[config.mk]
export PLATFORM = asap7
export DESIGN_NAME = if_stage
export DESIGN_NICKNAME = d
export VERILOG_FILES = /design/src/rtl/if_pkg.sv /design/src/rtl/if_stage_ifid_reg.sv /design/src/rtl/if_stage.sv
export SDC_FILE = /design/constraint.sdc
export NUM_CORES = 1
export LEC_CHECK = 0
export ABC_AREA = 1
export ABC_CLOCK_PERIOD_IN_PS = 725
export BUFFER_PORTS_ARGS = -buffer_cell BUFx2_ASAP7_75t_R
export CAP_MARGIN = 20
export CORE_ASPECT_RATIO = 0.7
export CORE_MARGIN = 1
export CORE_UTILIZATION = 40
export CORNER = TC
export CTS_BUF_LIST = BUFx2_ASAP7_75t_R
export DETAILED_ROUTE_END_ITERATION = 6
export GPL_TIMING_DRIVEN = 0
export SYNTH_ARGS = -nofsm -noshare
export SYNTH_HDL_FRONTEND = slang
export SYNTH_SLANG_ARGS = --single-unit
[constraint.sdc]
# times in ps, capacitances in fF
create_clock -name clk_i -period 725 [get_ports clk_i]
set_clock_uncertainty 20 [all_clocks]
set_input_delay 145 -clock clk_i [delete_from_list [all_inputs] [get_ports clk_i]]
set_output_delay 145 -clock clk_i [all_outputs]
set_load 5 [all_outputs]
[src/rtl/if_pkg.sv]
// Shared types and constants for the instruction-fetch stage.
package if_pkg;

   // Fetch controller states.
   typedef enum logic [1:0] {
      IDLE  = 2'd0,
      FETCH = 2'd1,
      HELD  = 2'd2,
      DRAIN = 2'd3
   } if_state_e;

   localparam logic [31:0] NOP_INST         = 32'h0000_0000;
   localparam logic [31:0] DEFAULT_RESET_PC = 32'h0000_0000;
   localparam logic [31:0] PC_STEP          = 32'h0000_0004;

   // Clear the byte-offset bits so every PC is word aligned.
   function automatic logic [31:0] align_word(input logic [31:0] addr);
      return addr & 32'hFFFF_FFFC;
   endfunction

endpackage

[src/rtl/if_stage_ifid_reg.sv]
// IF/ID pipeline register with bubble (highest priority), load and hold.
module ifid_reg
   import if_pkg::*;
(
   input  logic        clk_i,
   input  logic        rst_i,
   input  logic        load_i,
   input  logic        bubble_i,
   input  logic [31:0] pc4_i,
   input  logic [31:0] inst_i,
   output logic        valid_o,
   output logic [31:0] pc4_o,
   output logic [31:0] inst_o
);

   logic        valid_q, valid_d;
   logic [31:0] pc4_q,   pc4_d;
   logic [31:0] inst_q,  inst_d;

   // Next-state: a bubble overrides a load; with neither the register holds.
   always_comb begin
      valid_d = valid_q;
      pc4_d   = pc4_q;
      inst_d  = inst_q;
      if (bubble_i) begin
         valid_d = 1'b0;
         pc4_d   = 32'h0000_0000;
         inst_d  = NOP_INST;
      end else if (load_i) begin
         valid_d = 1'b1;
         pc4_d   = pc4_i;
         inst_d  = inst_i;
      end else begin
         valid_d = valid_q;
         pc4_d   = pc4_q;
         inst_d  = inst_q;
      end
   end

   // Register update with asynchronous reset to an empty bubble.
   always_ff @(posedge clk_i or posedge rst_i) begin
      if (rst_i) begin
         valid_q <= 1'b0;
         pc4_q   <= 32'h0000_0000;
         inst_q  <= NOP_INST;
      end else begin
         valid_q <= valid_d;
         pc4_q   <= pc4_d;
         inst_q  <= inst_d;
      end
   end

   assign valid_o = valid_q;
   assign pc4_o   = pc4_q;
   assign inst_o  = inst_q;

endmodule

[src/rtl/if_stage.sv]
// Instruction-fetch stage: PC ownership, imem handshake, stall buffer and IF/ID.
module if_stage
   import if_pkg::*;
#(
   parameter logic [31:0] RESET_PC = DEFAULT_RESET_PC
)(
   input  logic        clk_i,
   input  logic        rst_i,
   input  logic        stall_i,
   input  logic        flush_i,
   input  logic [31:0] target_i,
   output logic        imem_req_o,
   output logic [31:0] imem_addr_o,
   input  logic        imem_ready_i,
   input  logic [31:0] imem_data_i,
   output logic [31:0] pc_o,
   output logic        ifid_valid_o,
   output logic [31:0] ifid_pc4_o,
   output logic [31:0] ifid_inst_o
);

   if_state_e   state_q,    state_d;
   logic [31:0] pc_q,       pc_d;
   logic [31:0] pend_q,     pend_d;
   logic [31:0] buf_pc4_q,  buf_pc4_d;
   logic [31:0] buf_inst_q, buf_inst_d;
   logic        buf_full_q, buf_full_d;

   logic        ifid_load;
   logic        ifid_bubble;
   logic [31:0] ifid_pc4_in;
   logic [31:0] ifid_inst_in;
   logic [31:0] pc_plus4;
   logic [31:0] tgt_aligned;

   assign pc_plus4    = pc_q + PC_STEP;
   assign tgt_aligned = align_word(target_i);

   // Next-state and IF/ID control; flush always takes priority over stall.
   always_comb begin
      state_d      = state_q;
      pc_d         = pc_q;
      pend_d       = pend_q;
      buf_pc4_d    = buf_pc4_q;
      buf_inst_d   = buf_inst_q;
      buf_full_d   = buf_full_q;
      ifid_load    = 1'b0;
      ifid_bubble  = 1'b0;
      ifid_pc4_in  = pc_plus4;
      ifid_inst_in = imem_data_i;
      case (state_q)
         IDLE: begin
            state_d = FETCH;
         end
         FETCH: begin
            if (imem_ready_i) begin
               if (flush_i) begin
                  pc_d        = tgt_aligned;
                  ifid_bubble = 1'b1;
               end else if (stall_i) begin
                  buf_pc4_d  = pc_plus4;
                  buf_inst_d = imem_data_i;
                  buf_full_d = 1'b1;
                  pc_d       = pc_plus4;
                  state_d    = HELD;
               end else begin
                  ifid_load = 1'b1;
                  pc_d      = pc_plus4;
               end
            end else begin
               if (flush_i) begin
                  pend_d      = tgt_aligned;
                  ifid_bubble = 1'b1;
                  state_d     = DRAIN;
               end else if (stall_i) begin
                  ifid_bubble = 1'b0;
               end else begin
                  ifid_bubble = 1'b1;
               end
            end
         end
         HELD: begin
            if (flush_i) begin
               buf_full_d  = 1'b0;
               pc_d        = tgt_aligned;
               ifid_bubble = 1'b1;
               state_d     = FETCH;
            end else if (!stall_i) begin
               ifid_load    = 1'b1;
               ifid_pc4_in  = buf_pc4_q;
               ifid_inst_in = buf_inst_q;
               buf_full_d   = 1'b0;
               state_d      = FETCH;
            end else begin
               state_d = HELD;
            end
         end
         DRAIN: begin
            // The outstanding request must complete; its data is thrown away.
            if (flush_i) begin
               pend_d = tgt_aligned;
            end else begin
               pend_d = pend_q;
            end
            if (!stall_i) begin
               ifid_bubble = 1'b1;
            end else begin
               ifid_bubble = 1'b0;
            end
            if (imem_ready_i) begin
               pc_d    = flush_i ? tgt_aligned : pend_q;
               state_d = FETCH;
            end else begin
               state_d = DRAIN;
            end
         end
         default: begin
            state_d = IDLE;
         end
      endcase
   end

   // Controller state, PC, pending redirect and stall buffer.
   always_ff @(posedge clk_i or posedge rst_i) begin
      if (rst_i) begin
         state_q    <= IDLE;
         pc_q       <= RESET_PC;
         pend_q     <= RESET_PC;
         buf_pc4_q  <= 32'h0000_0000;
         buf_inst_q <= NOP_INST;
         buf_full_q <= 1'b0;
      end else begin
         state_q    <= state_d;
         pc_q       <= pc_d;
         pend_q     <= pend_d;
         buf_pc4_q  <= buf_pc4_d;
         buf_inst_q <= buf_inst_d;
         buf_full_q <= buf_full_d;
      end
   end

   // The PC only moves when a request completes, so during DRAIN it still
   // holds the address of the outstanding request.
   assign imem_req_o  = (state_q == FETCH) || (state_q == DRAIN);
   assign imem_addr_o = pc_q;
   assign pc_o        = pc_q;

   ifid_reg u_ifid_reg (
      .clk_i    (clk_i),
      .rst_i    (rst_i),
      .load_i   (ifid_load),
      .bubble_i (ifid_bubble),
      .pc4_i    (ifid_pc4_in),
      .inst_i   (ifid_inst_in),
      .valid_o  (ifid_valid_o),
      .pc4_o    (ifid_pc4_o),
      .inst_o   (ifid_inst_o)
   );

endmodule

==> metrics.md <==
| Metric | Value |
|---|---|
| RSZ-0062 raised after global routing | `no` |
| Power per cell area | `slightly below 9000 nW/um2` |
| Fillers | `between 2000 and 2500` |
| Reg-to-Reg Start | `state_q[0]` |
| Initial Util | `about two fifths` |
| P_leak | `roughly 140 nW` |
| DRC | `0` |
| Worst-Skew Late Latency | `98 ps` |
| Max stage delay cell, worst path | `DFFASRHQNx1` |
| Crit-path cells | `INVx1 -> BUFx2 -> BUFx2` |
| Final Cell Area | `212 um2` |
| Area leader, netlist | `DFFASRHQNx1` |
| Status | `completed` |
| Area grow syn2layout | `17.4%` |
| Root Buffer Master | `BUFx2` |
| Port buffer count | `195` |
| Fmax | `2280 MHz` |
| Longest Clk Path Bufs | `2` |
| Total core area | `~440 um2` |
| Path category of the worst min-delay check | `primary input to async pin` |
| TNS Setup | `0 ps` |
| Final setup violation count | `0` |
| Register bit total from synthesis | `a little under 200` |
| Row cnt | `65` |
| Initial DRC count | `around 310` |
| 1st-pass router iterations | `4` |
| Crit path required time | `between 500 and 600 ps` |
| GRT Util Overall | `10.5%` |
| Register-to-register setup slack | `328 ps` |
| Post-synth cell types | `36` |
| # hold bufs at CTS | `0` |
| Slew Limit Fails | `0` |
| Slew headroom | `66.7%` |
| Die area | `about 540 um2` |
| Layout cell share with drive strength beyond 1 | `between 20% and 30%` |
| Max-Cap Viols | `0` |
| Post-cts resize count | `0` |
| Die Wd | `approximately 27 um` |
| Placed instance area | `210 um2` |
| Post CTS Setup Buffer Count | `0` |
| Top Ports | `199` |
| Grt ovf | `0` |
| Synth warnings | `1` |
| Synthesized area | `around 180 um2` |
| Die height | `between 15 and 20 um` |
| Vias | `around 14000` |
| Antenna fix cells | `0` |
| Vias in the first global route | `about 13000` |
| Clock period minus worst slack | `439 ps` |
| Routed Antenna Nets | `0` |
| CTS Buf Count | `17` |
| Post-synthesis instance total | `approximately 1300` |
| CTS tree | `done` |
| Hpwl dp | `roughly 3600 um` |
| Pwr Total | `0.00187 W` |
| Final Cycle Share | `approximately 61%` |
| Crit start category | `flip-flop` |
| First-pass GRT wire length | `approximately 7000 um` |
| Syn Area/Cell | `0.137 um2` |
| Final hold violation count | `0` |
| Drt total wl | `roughly 4700 um` |
| Worst R2R Path Depth | `6` |
| Critical path fanouts, max | `5` |
| Nets | `roughly 1800` |
| Final hold slack | `between 30 and 40 ps` |
| CP max stage delay | `88 ps` |
| # H-tree levels | `4` |
| Worst slew pin tran | `~110 ps` |
| Worst setup EP type | `output port` |
| Via-per-instance ratio | `~7.3` |
| WL/cell | `roughly 2.5 um` |
| Dominant cells by area after synthesis | `DFFASRHQNx1 41%, NOR2x1 11%, AO21x1 9.9%` |
| Top-area cell type share of the netlist area | `41.0%` |
| CP arrival | `274 ps` |
| CTS clk-pin slew, worst paths | `approximately 46 ps` |
| Largest net degree at the start of global routing | `48` |
| Final GP Congestion | `0.570` |
| Most common cell after layout, fill and taps aside | `BUFx2` |
| VDD IR max | `approximately 2100 uV` |
| Worst r2r dst | `buf_pc4_q[23]` |
| Most frequent cells in the layout | `323 x BUFx2, 230 x NOR2x1, 203 x AO21x1, 195 x DFFASRHQNx1, 195 x TIEHIx1` |
| Sequential share of the synthesized area | `approximately two fifths` |
| Clk sinks | `between 150 and 200` |
| Most used cell, CP | `BUFx2` |
| Kind of critical path | `flip-flop to output port` |
## worst max-delay path by stage
stage,to,cells after the start,start
final,pc_o[2],3,imem_addr_o[2]
after global routing,pc_o[2],3,imem_addr_o[2]
after CTS,pc_o[2],3,imem_addr_o[2]
after detailed placement,buf_pc4_q[21],8,imem_ready_i
after global placement,pend_q[6],2,rst_i
after floorplan,buf_inst_q[0],1,rst_i
## cells in the mapped netlist (all sizes together)
| cell type | instances |
|---|---|
| AND2 | 48 |
| AND3 | 8 |
| AO21 | 203 |
| AO221 | 12 |
| AO32 | 2 |
| AOI21 | 53 |
| AOI211 | 6 |
| AOI22 | 11 |
| AOI221 | 16 |
| BUF | 120 |
| DFFASRHQN | 195 |
| INV | 123 |
| NAND2 | 84 |
| NAND3 | 21 |
| NOR2 | 233 |
| NOR3 | 1 |
| OA21 | 3 |
| OA211 | 1 |
| OA22 | 14 |
| OAI21 | 90 |
| OAI22 | 40 |
| OR3 | 8 |
| OR5 | 2 |
| TIEHI | 1 |
| XOR2 | 17 |
## cell families after synthesis
| group | Yosys count | synth area share (%) |
|---|---|---|
| xor+xnor | 17 | 1.51 |
| simple gates | 405 | 20.9 |
| compound gates | 451 | 28.1 |
| flops | 195 | 41.0 |
| buf+inv | 243 | 8.51 |
| other cells | 1 | 0.0243 |
## layout make-up
| type | instances | area [um2] | area share [%] |
|---|---|---|---|
| flip-flops and latches | 195 | 73.9 | 34.9 |
| well taps | 163 | 4.75 | 2.25 |
| clock buffers | 23 | 1.68 | 0.792 |
| clock inverters | 7 | 0.481 | 0.227 |
| tie cells | 195 | 8.53 | 4.03 |
| plain buffers | 120 | 9.78 | 4.62 |
| inverters | 123 | 5.60 | 2.64 |
| repair buffers | 199 | 16.0 | 7.54 |
| multi-input cells | 873 | 91.0 | 43.0 |
## power by group
group	leakage [nW]	switching [W]	internal (W)
registers	32.2	0.000127	0.000490
logic	104	0.000687	0.000424
clock network	2.05	0.000109	0.0000350
## worst max-delay path: cells and delay by family, from the launching register on
kind,cells,cell delay (ps)
buffers and inverters,3,91
DFF,1,88
## flip-flops by register name, indices dropped and copies added, names as in the netlist
name                count
buf_inst_q             32
buf_pc4_q              32
imem_addr_o            32
pend_q                 32
u_ifid_reg.inst_o      32
u_ifid_reg.pc4_o       32
state_q                 2
u_ifid_reg.valid_o      1
## routing by layer
metal	global-route usage, %	routed length [um]
M7	0	0
M4	3.08	391
M6	0	3
M3	19.3	2120
M5	2.12	145
M2	27.0	2060
## stage by stage
stage | utilization [%] | instances | setup WS [ps]
finish | 47.6 | 1898 | 286
global route | 47.6 | 1898 | 264
CTS | 47.6 | 1898 | 277
detailed placement | 47.1 | 1868 | 241
global placement | 46.7 | 1864 | -180
floorplan | - | 1506 | 26.1
Power figures use the tool's default switching activity.
